===== src/rtl/ram_port_arbiter.sv =====
// Round-robin arbiter sharing one registered-output BRAM port between the instruction and
// data RAM channels, with a one-entry hold buffer for stalled read responses.
module ram_port_arbiter #(
    parameter int unsigned ADDR_WIDTH = 16
) (
    input  logic                  i_clk,
    input  logic                  i_rst_n,
    input  logic                  i_iaddr_v,
    output logic                  o_iaddr_r,
    input  logic [ADDR_WIDTH-1:0] i_iaddr,
    output logic                  o_irdata_v,
    input  logic                  i_irdata_r,
    output logic [31:0]           o_irdata,
    input  logic                  i_daddr_v,
    output logic                  o_daddr_r,
    input  logic [ADDR_WIDTH-1:0] i_daddr,
    input  logic [3:0]            i_dwstrb,
    input  logic [31:0]           i_dwdata,
    output logic                  o_drdata_v,
    input  logic                  i_drdata_r,
    output logic [31:0]           o_drdata,
    output logic                  o_mem_en,
    output logic [3:0]            o_mem_we,
    output logic [ADDR_WIDTH-3:0] o_mem_addr,
    output logic [31:0]           o_mem_wdata,
    input  logic [31:0]           i_mem_rdata
);

    localparam logic SrcI = 1'b0;
    localparam logic SrcD = 1'b1;

    logic        rd_pend_q, rd_pend_d;
    logic        rd_src_q, rd_src_d;
    logic        hold_v_q, hold_v_d;
    logic        hold_src_q, hold_src_d;
    logic        rr_last_q, rr_last_d;
    logic [31:0] hold_data_q, hold_data_d;

    logic        rsp_v, rsp_src, rsp_rdy, rsp_fire, slot_ok;
    logic        d_write, elig_i, elig_d, gnt_i, gnt_d;
    logic [31:0] rsp_data;

    always_comb begin
        rsp_v    = rd_pend_q | hold_v_q;
        rsp_src  = hold_v_q ? hold_src_q : rd_src_q;
        rsp_data = hold_v_q ? hold_data_q : i_mem_rdata;
        rsp_rdy  = (rsp_src == SrcD) ? i_drdata_r : i_irdata_r;
        rsp_fire = rsp_v & rsp_rdy;
        slot_ok  = !rsp_v | rsp_fire;

        // Writes never occupy the response slot, so they bypass the stall.
        d_write = |i_dwstrb;
        elig_i  = i_rst_n & i_iaddr_v & slot_ok;
        elig_d  = i_rst_n & i_daddr_v & (d_write | slot_ok);
        gnt_d   = elig_d & (!elig_i | (rr_last_q == SrcI));
        gnt_i   = elig_i & (!elig_d | (rr_last_q == SrcD));

        o_iaddr_r   = gnt_i;
        o_daddr_r   = gnt_d;
        o_mem_en    = gnt_i | gnt_d;
        o_mem_we    = (gnt_d & d_write) ? i_dwstrb : 4'b0000;
        o_mem_wdata = gnt_d ? i_dwdata : 32'h0;
        o_mem_addr  = '0;
        if (gnt_i) begin
            o_mem_addr = i_iaddr[ADDR_WIDTH-1:2];
        end else if (gnt_d) begin
            o_mem_addr = i_daddr[ADDR_WIDTH-1:2];
        end

        o_irdata_v = rsp_v & (rsp_src == SrcI);
        o_drdata_v = rsp_v & (rsp_src == SrcD);
        o_irdata   = rsp_v ? rsp_data : 32'h0;
        o_drdata   = rsp_v ? rsp_data : 32'h0;

        rr_last_d = rr_last_q;
        if (gnt_d) begin
            rr_last_d = SrcD;
        end else if (gnt_i) begin
            rr_last_d = SrcI;
        end

        rd_pend_d = gnt_i | (gnt_d & !d_write);
        rd_src_d  = gnt_d ? SrcD : SrcI;

        // BRAM output is only valid for one cycle; park it if the consumer stalls.
        hold_v_d    = hold_v_q;
        hold_src_d  = hold_src_q;
        hold_data_d = hold_data_q;
        if (rd_pend_q && !rsp_fire && !hold_v_q) begin
            hold_v_d    = 1'b1;
            hold_src_d  = rd_src_q;
            hold_data_d = i_mem_rdata;
        end else if (hold_v_q && rsp_fire) begin
            hold_v_d = 1'b0;
        end
    end

    always_ff @(posedge i_clk or negedge i_rst_n) begin
        if (!i_rst_n) begin
            rd_pend_q   <= 1'b0;
            rd_src_q    <= SrcI;
            hold_v_q    <= 1'b0;
            hold_src_q  <= SrcI;
            hold_data_q <= 32'h0;
            rr_last_q   <= SrcI;
        end else begin
            rd_pend_q   <= rd_pend_d;
            rd_src_q    <= rd_src_d;
            hold_v_q    <= hold_v_d;
            hold_src_q  <= hold_src_d;
            hold_data_q <= hold_data_d;
            rr_last_q   <= rr_last_d;
        end
    end

endmodule


===== config.mk =====
export PLATFORM = asap7
export DESIGN_NAME = ram_port_arbiter
export DESIGN_NICKNAME = d
export VERILOG_FILES = /design/src/rtl/ram_port_arbiter.sv
export SDC_FILE = /design/constraint.sdc
export NUM_CORES = 1
export LEC_CHECK = 0
export BUFFER_PORTS_ARGS = -buffer_cell BUFx4_ASAP7_75t_R
export CAP_MARGIN = 20
export CORE_MARGIN = 2.5
export CORE_UTILIZATION = 46
export CORNER = TC
export DETAILED_ROUTE_END_ITERATION = 8
export GPL_TIMING_DRIVEN = 1
export PLACE_DENSITY_LB_ADDON = 0.1
export SLEW_MARGIN = 0
export SYNTH_ARGS = -nofsm -noshare
export SYNTH_HDL_FRONTEND = slang
export SYNTH_SLANG_ARGS = --single-unit

===== constraint.sdc =====
# times in ps, capacitances in fF
create_clock -name i_clk -period 810 [get_ports i_clk]
set_input_delay 40.5 -clock i_clk [delete_from_list [all_inputs] [get_ports i_clk]]
set_output_delay 40.5 -clock i_clk [all_outputs]
set_load 1 [all_outputs]

===== asap7_excerpts/config.mk =====
# Excerpt of asap7/config.mk
# The design's config.mk overrides what is set with ?=.
export DONT_USE_CELLS          = *x1p*_ASAP7* *xp*_ASAP7*
export DONT_USE_CELLS          += SDF* ICG*
export IO_PLACER_H             ?= M4
export IO_PLACER_V             ?= M5
export PLACE_DENSITY ?= 0.60
export MIN_ROUTING_LAYER       ?= M2
export MIN_CLK_ROUTING_LAYER   ?= M4
export MAX_ROUTING_LAYER       ?= M7

===== asap7_excerpts/tech.lef =====
# Excerpt of asap7/lef/asap7_tech_1x_201209.lef
LAYER M1
  TYPE ROUTING ;
  DIRECTION VERTICAL ;
  PITCH 0.036 ;
  WIDTH 0.018 ;
END M1
LAYER M2
  TYPE ROUTING ;
  DIRECTION HORIZONTAL ;
  WIDTH 0.018 ;
  PITCH 0.045 0.036 ;
END M2
LAYER M3
  TYPE ROUTING ;
  DIRECTION VERTICAL ;
  PITCH 0.036 ;
  WIDTH 0.018 ;
END M3
LAYER M4
  TYPE ROUTING ;
  DIRECTION HORIZONTAL ;
  PITCH 0.048 ;
  WIDTH 0.024 ;
END M4
LAYER M5
  TYPE ROUTING ;
  DIRECTION VERTICAL ;
  PITCH 0.048 ;
  WIDTH 0.024 ;
END M5
LAYER M6
  TYPE ROUTING ;
  DIRECTION HORIZONTAL ;
  PITCH 0.064 ;
  WIDTH 0.032 ;
END M6
LAYER M7
  TYPE ROUTING ;
  DIRECTION VERTICAL ;
  PITCH 0.064 ;
  WIDTH 0.032 ;
  TYPE ROUTING ;
  DIRECTION VERTICAL ;
END M7
# Excerpt of asap7/lef/asap7sc7p5t_28_R_1x_220121a.lef
SITE asap7sc7p5t
  CLASS CORE ;
  SIZE 0.054 BY 0.270 ;
END asap7sc7p5t

===== asap7_excerpts/setRC.tcl =====
# Excerpt of asap7/setRC.tcl
# kohm/um and fF/um, for estimates until the routed wires are extracted.
set_layer_rc -layer M2 -resistance 4.62311E-02 -capacitance 1.84542E-01
set_layer_rc -layer M3 -resistance 3.63251E-02 -capacitance 1.53955E-01
set_layer_rc -layer M4 -resistance 2.03083E-02 -capacitance 1.89434E-01
set_layer_rc -layer M5 -resistance 1.93005E-02 -capacitance 1.71593E-01
set_layer_rc -layer M6 -resistance 1.18619E-02 -capacitance 1.76146E-01
set_layer_rc -layer M7 -resistance 1.25311E-02 -capacitance 1.47030E-01
set_wire_rc -signal -resistance 3.23151E-02 -capacitance 1.73323E-01
set_wire_rc -clock -resistance 5.13971E-02 -capacitance 1.44549E-01

===== asap7_excerpts/cells.lib =====
/* An excerpt, not the whole library; the values are those that the flow read. It holds, for a
   selection of cell families, the type with the most instances after synthesis of the first run. It
   also covers part of the worst setup path after layout of the first run. Delay tables are given
   for some arcs of that path. All files have the units and conditions of the first. Everything else
   is left out. */
/* asap7/lib/NLDM/asap7sc7p5t_AO_RVT_TT_nldm_211120.lib.gz */
library (asap7sc7p5t_AO_RVT_TT_nldm_211120) {
  delay_model : table_lookup;
  capacitive_load_unit (1,ff);
  leakage_power_unit : "1pW";
  time_unit : "1ps";
  voltage_unit : "1V";
  nom_temperature : 25;
  nom_voltage : 0.7;
  operating_conditions (PVT_0P7V_25C) {
    process : 1;
    temperature : 25;
    voltage : 0.7;
  }
  lu_table_template (delay_template_7x7_x1) {
    variable_1 : input_net_transition;
    variable_2 : total_output_net_capacitance;
  }
  cell (AO21x1_ASAP7_75t_R) {
    area : 0.08748;
    leakage_power () {
      value : 121.333;
    }
    pin (Y) {
      direction : output;
      function : "(A1 * A2) + (B)";
      timing () {
        related_pin : "A2";
        timing_sense : positive_unate;
        timing_type : combinational;
        cell_rise (delay_template_7x7_x1) {
          index_1 ("5, 10, 20, 40, 80, 160, 320");
          index_2 ("0.72, 1.44, 2.88, 5.76, 11.52, 23.04, 46.08");
          values ( \
            "16.8038, 20.1051, 26.1078, 37.6107, 60.3662, 105.754, 196.461", \
            "18.3292, 21.6238, 27.6304, 39.1432, 61.905, 107.305, 198.041", \
            "21.2231, 24.5057, 30.5382, 42.0399, 64.8235, 110.225, 200.943", \
            "25.2341, 28.6033, 34.7902, 46.37, 69.168, 114.581, 205.303", \
            "30.7877, 34.2057, 40.339, 51.9906, 75.0325, 120.461, 211.18", \
            "38.0617, 41.5957, 47.7751, 59.34, 82.2048, 127.989, 218.891", \
            "47.2921, 51.3045, 57.6855, 69.2553, 92.0466, 137.555, 229.176" \
          );
        }
      }
    }
    pin (A1) {
      direction : input;
      capacitance : 0.556025;
      rise_capacitance : 0.556025;
      fall_capacitance : 0.547479;
    }
    pin (A2) {
      direction : input;
      capacitance : 0.57002;
      rise_capacitance : 0.57002;
      fall_capacitance : 0.56961;
    }
    pin (B) {
      direction : input;
      capacitance : 0.570737;
      rise_capacitance : 0.56451;
      fall_capacitance : 0.570737;
    }
  }
}
/* asap7/lib/NLDM/asap7sc7p5t_INVBUF_RVT_TT_nldm_220122.lib.gz */
library (asap7sc7p5t_INVBUF_RVT_TT_nldm_211120) {
  cell (BUFx2_ASAP7_75t_R) {
    area : 0.0729;
    leakage_power () {
      value : 136.426;
    }
    pin (Y) {
      direction : output;
      function : "A";
    }
    pin (A) {
      direction : input;
      capacitance : 0.534279;
      rise_capacitance : 0.534279;
      fall_capacitance : 0.53423;
    }
  }
  cell (INVx1_ASAP7_75t_R) {
    area : 0.04374;
    leakage_power () {
      value : 51.1588;
    }
    pin (Y) {
      direction : output;
      function : "!A";
    }
    pin (A) {
      direction : input;
      capacitance : 0.619928;
      rise_capacitance : 0.619928;
      fall_capacitance : 0.619647;
    }
  }
}
/* asap7/lib/NLDM/asap7sc7p5t_SEQ_RVT_TT_nldm_220123.lib */
library (asap7sc7p5t_SEQ_RVT_TT_nldm_220123) {
  lu_table_template (delay_template_7x7) {
    variable_1 : input_net_transition;
    variable_2 : total_output_net_capacitance;
  }
  cell (DFFASRHQNx1_ASAP7_75t_R) {
    area : 0.37908;
    leakage_power () {
      value : 288.555;
    }
    pin (QN) {
      direction : output;
      function : "IQN";
      timing () {
        related_pin : "CLK";
        timing_sense : non_unate;
        timing_type : rising_edge;
        cell_rise (delay_template_7x7) {
          index_1 ("5, 10, 20, 40, 80, 160, 320");
          index_2 ("0.72, 1.44, 2.88, 5.76, 11.52, 23.04, 46.08");
          values ( \
            "51.286, 56.4726, 65.0016, 79.1087, 103.387, 149.391, 240.437", \
            "53.0107, 58.1956, 66.7304, 80.8384, 105.117, 151.12, 242.151", \
            "56.3661, 61.5683, 70.0939, 84.197, 108.496, 154.343, 245.679", \
            "61.9452, 67.1315, 75.668, 89.7751, 114.05, 160.054, 251.087", \
            "69.8395, 75.034, 83.5705, 97.6775, 121.97, 167.944, 259.157", \
            "80.5917, 85.7686, 94.3048, 108.414, 132.658, 178.637, 269.669", \
            "94.6007, 99.7828, 108.309, 122.414, 146.703, 192.672, 283.54" \
          );
        }
      }
    }
    pin (CLK) {
      direction : input;
      capacitance : 0.462899;
      rise_capacitance : 0.462899;
      fall_capacitance : 0.461096;
    }
    pin (D) {
      direction : input;
      capacitance : 0.561679;
      rise_capacitance : 0.561679;
      fall_capacitance : 0.558755;
    }
    pin (RESETN) {
      direction : input;
      capacitance : 0.73979;
      rise_capacitance : 0.73979;
      fall_capacitance : 0.737324;
    }
    pin (SETN) {
      direction : input;
      capacitance : 1.07945;
      rise_capacitance : 1.07724;
      fall_capacitance : 1.07945;
    }
    ff (IQN,IQNN) {
      clear : "!SETN";
      clocked_on : "CLK";
      next_state : "!D";
      preset : "!RESETN";
    }
  }
}
/* asap7/lib/NLDM/asap7sc7p5t_SIMPLE_RVT_TT_nldm_211120.lib.gz */
library (asap7sc7p5t_SIMPLE_RVT_TT_nldm_211120) {
  lu_table_template (delay_template_7x7_x1) {
    variable_1 : input_net_transition;
    variable_2 : total_output_net_capacitance;
  }
  cell (AND2x2_ASAP7_75t_R) {
    area : 0.08748;
    leakage_power () {
      value : 149.786;
    }
    pin (Y) {
      direction : output;
      function : "(A * B)";
    }
    pin (A) {
      direction : input;
      capacitance : 0.483326;
      rise_capacitance : 0.483326;
      fall_capacitance : 0.470103;
    }
    pin (B) {
      direction : input;
      capacitance : 0.526322;
      rise_capacitance : 0.526025;
      fall_capacitance : 0.526322;
    }
  }
  cell (NAND2x1_ASAP7_75t_R) {
    area : 0.08748;
    pin (Y) {
      direction : output;
      function : "(!A) + (!B)";
      timing () {
        related_pin : "B";
        timing_sense : negative_unate;
        timing_type : combinational;
        cell_rise (delay_template_7x7_x1) {
          index_1 ("5, 10, 20, 40, 80, 160, 320");
          index_2 ("0.72, 1.44, 2.88, 5.76, 11.52, 23.04, 46.08");
          values ( \
            "8.419, 11.4826, 17.3441, 28.825, 51.5979, 97.0323, 187.847", \
            "10.162, 13.1686, 19.0423, 30.5922, 53.3917, 98.8044, 189.635", \
            "13.3084, 16.7799, 22.6515, 34.1504, 57.0868, 102.469, 193.251", \
            "17.7759, 22.5123, 29.8862, 41.8162, 64.6018, 110.272, 200.694", \
            "24.1527, 30.6965, 40.686, 55.8825, 79.3889, 124.63, 215.237", \
            "33.4962, 42.2914, 56.0224, 77.1194, 108.249, 155.287, 246.146", \
            "47.5216, 58.9688, 78.0247, 106.629, 149.89, 212.137, 307.112" \
          );
        }
      }
    }
    pin (A) {
      direction : input;
      capacitance : 0.990183;
      rise_capacitance : 0.990183;
      fall_capacitance : 0.953971;
    }
    pin (B) {
      direction : input;
      capacitance : 0.990331;
      rise_capacitance : 0.988843;
      fall_capacitance : 0.990331;
    }
  }
}

======== Word level (Yosys, flattened, before mapping) ========
Index checks and enable logic that the tools add are counted.
word-level totals
  bits in registers ....................... 37
  latch bits .............................. 0
  memory bits (writable) .................. 0
  ROM bits ................................ 0
  input bits .............................. 106
  memories kept ........................... 0
operators by class
  $add $sub $neg .......................... 0
  $mul .................................... 0
  div/mod/pow operators ................... 0
  order comparisons ....................... 0
  equality and inequality tests ........... 0
  shifts and indexed selects .............. 0
  multiplexer cells ....................... 13
  bitwise logic cells ..................... 20
  reductions and logical operators ........ 12
operators with widths
  kind                number
  2-to-1 mux 32 bit   3
  2-to-1 mux 14 bit   2
  AND 1 bit           11
  2-to-1 mux 1 bit    7
  OR 1 bit            7
  zero test 1 bit     6
  2-to-1 mux 4 bit    1
  nonzero test 2 bit  2
  OR reduction 4 bit  1
  logical AND 1 bit   3
  NOT 1 bit           2

======== Longest topological paths before layout ========
Gate-level depths: netlist of the first run.
  depth in word-level cells ............... 11
  gate-level depth with buffers ........... 8
  mapped depth without buffers ............ 7

======== Least setup slack after synthesis of the first run ========
Ideal clock, no wire load.
  kind .................................... reg2out
  from .................................... register hold_src_q
  to ...................................... output o_mem_wdata[10]
  arrival time ............................ 255.8 ps
  setup slack ............................. 513.7 ps
  cell stages (with the launch flop) ...... 8
  cells stage by stage .................... DFFASRHQNx1 AND2x4 AO211x2 OA211x2 AOI21x1 INVx3 BUFx2 AND2x2
on the way
  word-level cells in the longest chain between the ends .. 9
  elaborated cells on any way between the ends .. 11
  classes of those cells .................. 3 x mux; 7 x bitwise; 1 x reduce/logical
ends and longest elaborated chain
  element                 line  source
  start, declared         35    logic hold_src_q, hold_src_d;
  start signal, assigned  103   hold_src_q <= SrcI;
  start signal, assigned  110   hold_src_q <= hold_src_d;
  2-to-1 mux 1 bit (*)    45    rsp_src = hold_v_q ? hold_src_q : rd_src_q;
  2-to-1 mux 1 bit (*)    47    rsp_rdy = (rsp_src == SrcD) ? i_drdata_r : i_irdata_r;
  AND 1 bit (*)           48    rsp_fire = rsp_v & rsp_rdy;
  OR 1 bit (*)            49    slot_ok = !rsp_v | rsp_fire;
  AND 1 bit               53    elig_i = i_rst_n & i_iaddr_v & slot_ok;
  zero test 1 bit         55    gnt_d = elig_d & (!elig_i | (rr_last_q == SrcI));
  OR 1 bit                55
  AND 1 bit (*)           55
  2-to-1 mux 32 bit (*)   62    o_mem_wdata = gnt_d ? i_dwdata : 32'h0;
  end, declared           25    output logic [31:0] o_mem_wdata,
Every way passes the cells marked *; elsewhere a longest branch is shown, timed or not.

======== Worst setup path in the final report of the first run ========
  from .................................... register rd_src_q
  to ...................................... register hold_data_q[12]
on the way
  word-level cells in the longest chain between the ends .. 6
ends and longest elaborated chain
  element                          line  source
  start, declared                  33    logic rd_src_q, rd_src_d;
  start signal, assigned           101   rd_src_q <= SrcI;
  start signal, assigned           108   rd_src_q <= rd_src_d;
  2-to-1 mux 1 bit                 45
  2-to-1 mux 1 bit                 47
  AND 1 bit                        48
  zero test 1 bit                  89    if (rd_pend_q && !rsp_fire && !hold_v_q) begin
  logical AND 1 bit (2 in series)  89
  end signal, assigned             111   hold_data_q <= hold_data_d;
  end, declared                    37    logic [31:0] hold_data_q, hold_data_d;
No other way between the ends.
A chain may end at the register's enable or synchronous reset.

======== The excerpt's cells in the synthesized netlist of the first run ========
instances and area
  cell type         number  area of all instances (µm²)
  BUFx2             52      3.791
  AND2x2            39      3.412
  INVx1             38      1.662
  DFFASRHQNx1       37      14.026
  AO21x1            33      2.887
  NAND2x1           3       0.262
  other types (17)  107     11.722
  total             309     37.762

======== Worst setup path after layout of the first run, arc by arc ========
With extracted wires. A load is pins plus wire; the timer also models wire resistance, so a delay can differ from the table's value at that load.
launch
  kind .................................... reg2reg
  launch clock arrival .................... 50.3 ps
arcs
  cell type    arc      edges       input wire delay (ps)  input transition (ps)  fanout  load (fF)  arc delay (ps)  output arrival (ps)
  DFFASRHQNx1  CLK->QN  rise->rise  0.0                    32.6                   6       5.08       84.0            134.3
  NOR2x1       A->Y     rise->fall  0.8                    60.2                   2       1.88       27.9            163.0
  AO21x1       B->Y     fall->fall  0.1                    29.0                   32      23.92      93.9            257.0
  NAND2x1      B->Y     fall->rise  15.1                   188.5                  31      23.52      165.9           437.9
  AO21x1       A2->Y    rise->rise  4.1                    239.9                  1       0.81       43.1            485.2
end of the path
  arrival time ............................ 485.3 ps
  required time ........................... 844.1 ps
  setup slack ............................. 358.8 ps

==> results of run 1 <==
worst paths after layout:
| kind | from | endpoint | slack [ps] | cells past startpoint |
|---|---|---|---|---|
| setup / recovery | rd_src_q | hold_data_q[12] | 359 | 4 |
| hold / removal | i_rst_n | hold_data_q[27] | 10 | 2 |
| setup reg to reg | rd_src_q | hold_data_q[12] | 359 | 4 |
| hold reg to reg | rr_last_q | rr_last_q | 60 | 1 |
| max in group asynchronous | i_rst_n | hold_data_q[14] | 760 | 2 |
| min in group i_clk | i_mem_rdata[27] | hold_data_q[27] | 21 | 3 |
layout by cell type (no fill, tap or decap):
master,Yosys,routed
OAI21x1,2,2
DFFASRHQNx1,37,37
OA211x2,2,2
AND2x4,1,1
OR4x1,1,1
AO32x1,14,14
TIEHIx1,1,37
NAND2x1,3,3
AND3x1,35,35
BUFx2,52,7
BUFx8,0,1
INVx3,2,3
BUFx4,0,220
AO21x1,33,33
AO211x2,1,1
INVx1,38,38
AOI21x1,3,3
AND2x2,39,39
OA21x2,5,5
NOR2x1,1,1
OR3x1,3,3
AO22x1,32,32
AND4x1,1,1
worst reg2reg max path: cells and delay by family, from the launching register on:
kind	cells	stage delay [ps]
simple gates	2	210
compound gates	2	141
flops	1	84
cells in the mapped netlist:
master       number
DFFASRHQNx1      37
AND2x2           39
OAI21x1           2
AND3x1           35
INVx3             2
INVx1            38
OA211x2           2
OA21x2            5
AND4x1            1
BUFx2            52
OR3x1             3
AO22x1           32
BUFx3             1
OR4x1             1
AO211x2           1
NOR2x1            1
TIEHIx1           1
AND2x4            1
NAND2x1           3
AO21x1           33
BUFx6f            2
AOI21x1           3
AO32x1           14
power by group:
group | internal (mW) | total, mW | leakage [nW] | switching, mW
Combinational | 0.111 | 0.192 | 51.1 | 0.0812
Sequential | 0.0865 | 0.0974 | 6.27 | 0.0109
Clock | 0.0121 | 0.0301 | 0.725 | 0.0180
Total | 0.210 | 0.320 | 58.1 | 0.110
area by class of cell:
type,instances,area share [%]
clock buffers,7,1.02
clock inverters,1,0.121
inverters,40,3.00
multi-input cells,176,29.4
flip-flops and latches,37,23.3
well taps,64,3.10
tie cells,37,2.69
repair buffers,221,37.4
cell families (layout without fill, tap and decap cells):
| kind of cell | count (synthesis) | in the layout | share of synthesized area, % |
|---|---|---|---|
| and+or+nand+nor | 84 | 84 | 19.7 |
| other | 1 | 37 | 0.116 |
| buffers and inverters | 95 | 269 | 15.8 |
| AOI/OAI and AO/OA | 92 | 92 | 27.2 |
| DFF | 37 | 37 | 37.1 |
sequential cells by signal, summed over array words and instances, names as in the netlist:
| register | count |
|---|---|
| rd_pend_q | 1 |
| rd_src_q | 1 |
| hold_src_q | 1 |
| hold_v_q | 1 |
| hold_data_q | 32 |
| rr_last_q | 1 |
layer usage:
layer	vias up	wire (µm)	part of all wire, %
M2	1907	351	24
M7	-	0	0
M3	351	597	40
M4	138	298	20
M1	1408	-	-
M6	0	0	0
M5	0	230	16
per-stage QoR:
step | hold WS, ps | util, %
2_1_floorplan | 19.3 | -
4_1_cts | 1.10 | 77.2
3_5_place_dp | 61.5 | 76.3
6_report | 10.3 | 77.3
5_1_grt | 14.0 | 77.3
3_3_place_gp | 61.5 | 76.3
timing repair:
| item | CTS | global route |
|---|---|---|
| hold buffers | 0 | 1 |
| endpoints found under the hold margin | 0 | 3 |
| setup buffers | 0 | 0 |
| gates resized for setup | 0 | 0 |
==> summary.md, run 1 <==
| Metric | Value |
|---|---|
| Initial Utilization | 48.5% |
| RePlAce Congestion | around 0.54 |
| Main area contributors after synthesis | DFFASRHQNx1 (37%), AO22x1 (11%), BUFx2 (10%), AND2x2 (9.0%), AND3x1 (8.1%) |
| Dpl cells | 574 |
| HPWL after DPL | ~1300 µm |
| Total negative slack | 0 ps |
| Synth Instances | between 300 and 400 |
| Crit path launch type | flop |
| Share of cells above drive strength 1 | between 50% and 60% |
| Clk Latency, worst-skew pair | just over 50 ps |
| Leakage | 58.1 nW |
| ANT cells | 0 |
| Outcome | finished, final reports clean |
| Worst setup path category | flop to flop |
| Worst-path clk slew | roughly 36 ps |
| Final nets | between 600 and 700 |
| CTS tree | built |
| Cell Chain, Critical Path | NOR2x1, AO21x1, NAND2x1, AO21x1 |
| Critical Path Slowest Stage Cell | NAND2x1 |
| FF+latch count, synth | 37 |
| Num rows | 32 |
| Via/cell ratio | about 6.5 |
| Worst endpoint required time | between 800 and 900 ps |
| Post-Place Setup Slack | about 380 ps |
| CTS Buf Count | 5 |
| Sequential area share after synthesis | a little under two fifths |
| DRC Markers | 0 |
| Clock buffer depth | 2 |
| Slew @ Worst Pin | around 240 ps |
| Multi-input gate area | between 15 and 20 µm² |
| Post-synth top area share | ~37% |
| Synth Cell Area | 37.8 µm² |
| CP dominant cell by count | AO21x1 |
| Peak Freq | 2220 MHz |
| Total detailed-routing wirelength | 1480 µm |
| Total Routing Usage GR | 8.68% |
| Fillers | between 400 and 500 |
| DIE AREA | 198 µm² |
| M2 GRT Util | between 10% and 20% |
| Die Width | 14.1 µm |
| RSZ-0062 raised after global routing | false |
| Core Region | about 78 µm² |
| Slew headroom | between 20% and 30% |
| Vias post-DR | roughly 3800 |
| Clock sink count | 37 |
| Largest net degree at the start of global routing | 66 |
| Final period util | a little under three fifths |
| Detailed Routing Iterations Pass 1 | 2 |
| Crit path capture type | flop |
| Final Instance Area | about 60 µm² |
| PortBufs | 220 |
| Power Total | 320 µW |
| H-tree levels | 2 |
| Placed cell areas | 59.5 µm² |
| Max-capacitance violation count | 0 |
| Routed Antenna Nets | 0 |
| Finished Layout Cells | 583 |
| HP Class | input pin to asynchronous set/reset pin |
| Max stage delay on crit path | around 170 ps |
| Syn. warnings | 1 |
| Critical path's top delay family | simple AND/OR/NAND/NOR gates |
| FF+latch area | approximately 14 µm² |
| Number of I/O pins | about 230 |
| CP Buf/Inv Count | 0 |
| Setup WS post-layout | 359 ps |
| GR Util M4 | under 10% |
| Setup violators final | 0 |
| Total gr overflow | 0 |
| Detailed Route Iter0 Violations | 121 |
| Area Growth Syn to Fin | 59.5% |
| Die H | between 10 and 15 µm |
| CP Data Arrival Time | a little under 500 ps |
| Root Buffer | BUFx2 |
| Cell Pwr Density | approximately 5300 mW/mm² |
| Vias in the first global route | 3683 |
| Final Slew Violations | 0 |
| WL/cell | approximately 2.5 µm |
| Crit path time final | about 450 ps |
| Crit-path max FO | 32 |
| GRT busiest layer | M3 |
| VDD IR max | 1340 µV |
| Avg Inst Size Synth | around 0.12 µm² |
| Distinct cells, synth | 23 |
| First-pass GRT wire length | 2130 µm |
| Yosys top cell by area | DFFASRHQNx1 |
| M3 Use GR | around 14% |
| Fin. Hold Viols | 0 |
| Clk_skew | approximately 3.2 ps |
Note: power is estimated with default switching activity, not from simulation.
==> run 2, diff against run 1 <==
--- a/config.mk
+++ b/config.mk
@@ -5,10 +5,11 @@
 export SDC_FILE = /design/constraint.sdc
 export NUM_CORES = 1
 export LEC_CHECK = 0
+export ABC_AREA = 1
 export BUFFER_PORTS_ARGS = -buffer_cell BUFx4_ASAP7_75t_R
 export CAP_MARGIN = 20
 export CORE_MARGIN = 2.5
-export CORE_UTILIZATION = 46
+export CORE_UTILIZATION = 40
 export CORNER = TC
 export DETAILED_ROUTE_END_ITERATION = 8
 export GPL_TIMING_DRIVEN = 1
==> constraint.sdc (replaced) <==
# times in ps, capacitances in fF
create_clock -name i_clk -period 405 [get_ports i_clk]
set_input_delay 20.25 -clock i_clk [delete_from_list [all_inputs] [get_ports i_clk]]
set_output_delay 20.25 -clock i_clk [all_outputs]
set_load 1 [all_outputs]
==> run 2 against run 1 <==
Routed wire length up 4.5%. Critical endpoint is now o_mem_wdata[15]. Sequential cell count unchanged. Cell count up 15%.
==> summary.md, run 2 <==
| Metric | Value |
|---|---|
| Final period util | a little over nine tenths |
| Final Slew Violations | 0 |
| Total detailed-routing wirelength | ~1500 µm |
| CP Capture Point | o_mem_wdata[15] |
| Via/cell ratio | about 6.1 |
| Worst-path clk slew | between 30 and 40 ps |
| Most frequent cells after synthesis | INVx1 (56), BUFx2 (47), DFFASRHQNx1 (37) |
| Clk_skew | 5.48 ps |
| PortBufs | 220 |
| Vias post-DR | around 4000 |
| Most frequent cells in the layout | BUFx4 (221), INVx1 (56), BUFx2 (43) |
| R2R cell count | 8 |
| Top-count cell post-synth | INVx1 |
| DRC Markers | 0 |
| Initial Utilization | approximately 41% |
| VDD IR max | between 3000 and 4000 µV |
| Reg2reg start | hold_v_q |
| WL/cell | 2.30 µm |
| Core Region | 101 µm² |
| Leakage | just over 60 nW |
| Peak Freq | 2550 MHz |
| Num rows | 37 |
| Cell Chain, Critical Path | BUFx6f, INVx4, NAND2x1, AOI21x1, OAI21x1, NAND3x1, BUFx4, AND3x1, BUFx4 |
| Post-Place Setup Slack | approximately 35 ps |
| Clk Latency, worst-skew pair | between 50 and 60 ps |
| Worst endpoint required time | 385 ps |
| Outcome | finished, final reports clean |
| FF+latch count, synth | 37 |
| Largest net degree at the start of global routing | 54 |
| Clock sink count | 37 |
| CTS tree | built |
| Fin. Hold Viols | 0 |
| Vias in the first global route | between 4000 and 5000 |
| Detailed Routing Iterations Pass 1 | 2 |
| Register name with the most flops | hold_data_q |
| Synth Cell Area | roughly 42 µm² |
| Number of I/O pins | roughly 230 |
| Setup WS post-layout | ~14 ps |
| Max-capacitance violation count | 0 |
| Async SR Flop Fraction | between 90% and 100% |
| Crit path launch type | flop |
| Share of cells above drive strength 1 | 52.8% |
| Area Growth Syn to Fin | 63.1% |
| Main area contributors after synthesis | DFFASRHQNx1 (34%), AO22x1 (10%), BUFx2 (8.2%), OA21x2 (8.1%), AND3x1 (7.6%) |
| Max stage delay on crit path | ~67 ps |
| Crit path launch | hold_v_q |
| H-tree levels | 2 |
| Final nets | 704 |
| Slew headroom | between 40% and 50% |
| CP dominant cell by count | BUFx4 |
| Slew @ Worst Pin | roughly 170 ps |
| Crit path capture type | primary output |
| HPWL after DPL | around 1300 µm |
| Critical Path Slowest Stage Cell | DFFASRHQNx1 |
| Avg Inst Size Synth | about 0.12 µm² |
| RR Endpoint | hold_data_q[9] |
| Die H | approximately 15 µm |
| Total gr overflow | 0 |
| Total Routing Usage GR | about 7.8% |
| Crit path time final | about 390 ps |
| Clock buffer depth | 2 |
| Power Total | about 540 µW |
| Post-synth top area share | about 34% |
| Cell Pwr Density | between 7000 and 8000 mW/mm² |
| CP Data Arrival Time | about 370 ps |
| Most used flip-flop cell after synthesis | DFFASRHQNx1 |
| HP Class | input pin to flop |
| RePlAce Congestion | 0.539 |
| Crit-path max FO | 35 |
| Commonest non-fill, non-tap cell in the layout | BUFx4 |
| Yosys top cell by area | DFFASRHQNx1 |
| RSZ-0062 raised after global routing | false |
| Routed Antenna Nets | 0 |
| Total negative slack | 0 ps |
| Syn. warnings | 1 |
| Sequential area share after synthesis | between 30% and 40% |
| Max reg flops | 32 |
| Detailed Route Iter0 Violations | 86 |
| Synth Instances | between 300 and 400 |
| ANT cells | 0 |
| Setup violators final | 0 |
| Worst setup path category | flop to primary output |
| FF-to-FF setup slack | 103 ps |
| DIE AREA | 231 µm² |
| CTS Buf Count | 5 |
| Distinct cells, synth | 18 |
| Root Buffer | BUFx2 |
| First-pass GRT wire length | approximately 2300 µm |
| Die Width | 15.2 µm |
run 2: cell families (layout without fill, tap and decap cells):
kind of cell	Yosys count	in the layout	share of synthesized area, %
simple gates	101	101	23.9
other cells	1	37	0.105
compound gates	92	92	25.6
buf+inv	114	332	16.8
flops	37	37	33.6
run 2: final cells by class:
type	count	area (µm²)
clock buffers	7	0.773
clock inverters	1	0.0875
fillers	561	33.4
inverters	57	2.54
multi-input cells	193	20.6
flip-flops and latches	37	14.0
well taps	74	2.16
tie cells	37	1.62
repair buffers	267	26.2
run 2: stage by stage:
step | hold WS, ps | utilization (%) | area (µm²) | instances
after floorplan | -0.913 | - | 43.3 | 381
after global placement | 42.6 | 63.2 | 64.1 | 625
after detailed placement | 42.0 | 63.2 | 64.1 | 625
after CTS | 0.134 | 67.0 | 67.9 | 672
after global routing | 0.190 | 67.1 | 68.0 | 673
final | 0.606 | 67.1 | 68.0 | 673
run 2: how the worst min path moves through the flow:
stage                                 end            start  cells past startpoint
final                           rd_pend_q      i_dwstrb[0]                      3
after global routing      hold_data_q[18]  i_mem_rdata[18]                      3
after CTS                       rd_pend_q      i_dwstrb[1]                      3
after detailed placement  hold_data_q[11]          i_rst_n                      1
after global placement     hold_data_q[6]          i_rst_n                      1
after floorplan            hold_data_q[0]          i_rst_n                      0
run 2: routing by layer:
metal | vias up | wire length, µm | global-route usage [%]
M3 | 319 | 611 | 12.8
M4 | 101 | 351 | 9.75
M5 | 0 | 162 | 4.84
M6 | 0 | 0 | 0
M7 | - | 0 | 0
M2 | 2112 | 419 | 12.0
M1 | 1565 | - | -
run 2: power by group:
part | internal [mW] | total [mW] | switching, mW
combinational | 0.168 | 0.276 | 0.108
clock | 0.0344 | 0.0741 | 0.0397
sequential | 0.164 | 0.193 | 0.0295
run 2: what timing repair did:
action	CTS	global route
setup endpoints to repair	52	2
hold endpoints to repair	71	1
setup buffers	2	0
gates resized for setup	0	1
hold buffers	37	1
pin swaps	1	0
run 2: worst max-delay path: cells and delay by family, from the launching register on:
kind,cells,cell delay [ps]
buffers and inverters,4,118
AND/OR/NAND/NOR,3,75
flip-flops,1,67
AO/OA/AOI/OAI,2,43
==> run 3, diff against run 2 <==
--- a/config.mk
+++ b/config.mk
@@ -9,7 +9,7 @@
 export BUFFER_PORTS_ARGS = -buffer_cell BUFx4_ASAP7_75t_R
 export CAP_MARGIN = 20
 export CORE_MARGIN = 2.5
-export CORE_UTILIZATION = 40
+export CORE_UTILIZATION = 44
 export CORNER = TC
 export DETAILED_ROUTE_END_ITERATION = 8
 export GPL_TIMING_DRIVEN = 1
==> constraint.sdc (replaced) <==
# times in ps, capacitances in fF
create_clock -name i_clk -period 440 [get_ports i_clk]
set_input_delay 22 -clock i_clk [delete_from_list [all_inputs] [get_ports i_clk]]
set_output_delay 22 -clock i_clk [all_outputs]
set_load 1 [all_outputs]
==> run 3 against run 2 <==
Count of clock-buffer cells in the layout is the same. Via count shrank 0.90%. First-iteration DRC count is 1.2% higher. Power shrank 8.5%. Cell area is essentially flat. Worst setup slack improved by 1.9 ps. Critical path depth shrank 1. Combinational power shrank 8.7%. Largest power group unchanged. Die area is 6.1% lower. Non-clock buffer count up 2. Global-route usage rose by 0.35 points.
==> summary.md, run 3 (same netlist as run 2, synthesis figures left out) <==
| Metric | Value |
|---|---|
| Final Slew Violations | 0 |
| RePlAce Congestion | 0.566 |
| Detailed Route Iter0 Violations | 87 |
| CTS Buf Count | 5 |
| Max stage delay on crit path | approximately 100 ps |
| End-of-flow core utilization | roughly 74% |
| CP Data Arrival Time | about 400 ps |
| Crit path launch type | flop |
| Reg2reg start | hold_v_q |
| CTS tree | built |
| Hold Crit Depth | 4 |
| Commonest non-fill, non-tap cell in the layout | BUFx4 |
| Via/cell ratio | 6.05 |
| WL/cell | about 2.2 µm |
| Core Region | a little over 90 µm² |
| Crit path time final | around 420 ps |
| ANT cells | 0 |
| Vias in the first global route | between 3000 and 4000 |
| Num rows | 35 |
| Register name with the most flops | hold_data_q |
| Number of I/O pins | between 200 and 250 |
| Total Routing Usage GR | 8.15% |
| Clock buffer depth | 2 |
| FF-to-FF setup slack | ~100 ps |
| Setup violators final | 0 |
| Outcome | finished, final reports clean |
| Cell Chain, Critical Path | INVx4, NAND2x1, AOI21x1, OAI21x1, NAND3x1, BUFx6f, AND3x1, BUFx4 |
| Worst-path clk slew | between 30 and 40 ps |
| Vias post-DR | 4060 |
| Multi-input gate area | between 20 and 25 µm² |
| Largest net degree at the start of global routing | 53 |
| Worst endpoint required time | about 420 ps |
| Crit-path max FO | 52 |
| Total detailed-routing wirelength | between 1500 and 2000 µm |
| H-tree levels | 2 |
| Total gr overflow | 0 |
| Clk_skew | a little under 5 ps |
| Die H | about 15 µm |
| Area Growth Syn to Fin | 63.2% |
| HPWL after DPL | ~1300 µm |
| VDD IR max | approximately 2700 µV |
| Worst setup path category | flop to primary output |
| Die Width | between 10 and 15 µm |
| Max-capacitance violation count | 0 |
| Final nets | around 710 |
| Cell Pwr Density | roughly 7300 mW/mm² |
| DIE AREA | roughly 220 µm² |
| Peak Freq | roughly 2400 MHz |
| First-pass GRT wire length | about 2200 µm |
| Share of cells above drive strength 1 | 52.9% |
| Final period util | 96.5% |
| M2 WL | between 400 and 500 µm |
| Clock sink count | 37 |
| Detailed Routing Iterations Pass 1 | 4 |
| Most frequent cells in the layout | BUFx4 (220), INVx1 (56), BUFx2 (43) |
| Initial Utilization | around 46% |
| PortBufs | 220 |
| Routed wl M3 | between 500 and 600 µm |
| HP Start | i_daddr_v |
| Resize count post-CTS | 0 |
| Slew headroom | about 45% |
| Routed Antenna Nets | 0 |
| Slew @ Worst Pin | between 150 and 200 ps |
| HP Class | input pin to flop |
| RSZ-0062 raised after global routing | false |
| Hold-critical path endpoint | rd_pend_q |
| DRC Markers | 0 |
| R2R cell count | 7 |
| RR Endpoint | hold_data_q[25] |
| Max reg flops | 32 |
| Critical Path Slowest Stage Cell | DFFASRHQNx1 |
| Fillers | between 400 and 500 |
| DR WL M4 | approximately 350 µm |
| Clk Latency, worst-skew pair | ~54 ps |
| Crit path capture type | primary output |
| FF+latch area | ~14 µm² |
| Root Buffer | BUFx2 |
| Total negative slack | 0 ps |
| Leakage | between 60 and 70 nW |
| Fin. Hold Viols | 0 |
[run 3: changes by cell type in the layout (fill, tap and decap cells not counted)]
cell / change
INVx4: -1
BUFx3: +3
BUFx10: -1
BUFx4: -1
BUFx8: +1
INVx5: +1
[run 3: through the flow]
| stage | power (mW) | hold WS [ps] | setup WS [ps] | std cells | area (µm²) |
|---|---|---|---|---|---|
| final | 0.497 | 7.06 | 15.5 | 671 | 68.0 |
| after detailed placement | 0.430 | 43.4 | 59.5 | 622 | 64.1 |
| after CTS | 0.501 | 5.67 | 18.5 | 671 | 68.0 |
| after global placement | 0.426 | 43.5 | 64.6 | 622 | 64.1 |
| after floorplan | 0.337 | 0.837 | 164 | 381 | 43.3 |
| after global routing | 0.518 | 3.66 | 0.104 | 671 | 68.0 |
[run 3: worst max path at each step]
stage	from	to	cells after the start
after floorplan	hold_v_q	o_mem_addr[10]	9
after global placement	hold_v_q	o_mem_wdata[14]	8
after detailed placement	hold_v_q	o_mem_wdata[14]	8
after CTS	hold_v_q	o_mem_wdata[14]	8
after global routing	hold_v_q	o_mem_addr[0]	9
final	hold_v_q	o_mem_wdata[14]	8
[run 3: layout make-up]
type	instances	share of cell area, %
Multi-Input combinational cell	193	30.3
Clock buffer	7	1.09
Tie cell	37	2.38
Inverter	57	3.73
Tap cell	70	3.00
Timing Repair Buffer	269	38.7
Clock inverter	1	0.150
Sequential cell	37	20.6
[run 3: layer usage]
layer,track usage [%],up-vias,part of all wire (%)
M7,0,-,0
M6,0,0,0
M5,4.89,0,11
M4,9.85,100,23
M3,13.2,340,37
M2,13.2,2051,29
M1,-,1569,-
[run 3: worst max-delay path: cells and delay by family, from the launching register on]
kind | cells | cell delay [ps]
buffers and inverters | 3 | 109
DFF | 1 | 98
and+or+nand+nor | 3 | 82
AOI/OAI and AO/OA | 2 | 44
[run 3: timing repair]
item | in CTS | in global routing
endpoints found under the hold margin | 71 | 0
setup buffers | 3 | 0
endpoints found under the setup margin | 23 | 0
hold buffers | 38 | 0
[run 3: where the power goes]
group	switching [mW]	internal (mW)	total [mW]
clock network	0.0351	0.0301	0.0652
logic	0.0976	0.155	0.252
registers	0.0288	0.151	0.180
total	0.161	0.336	0.497
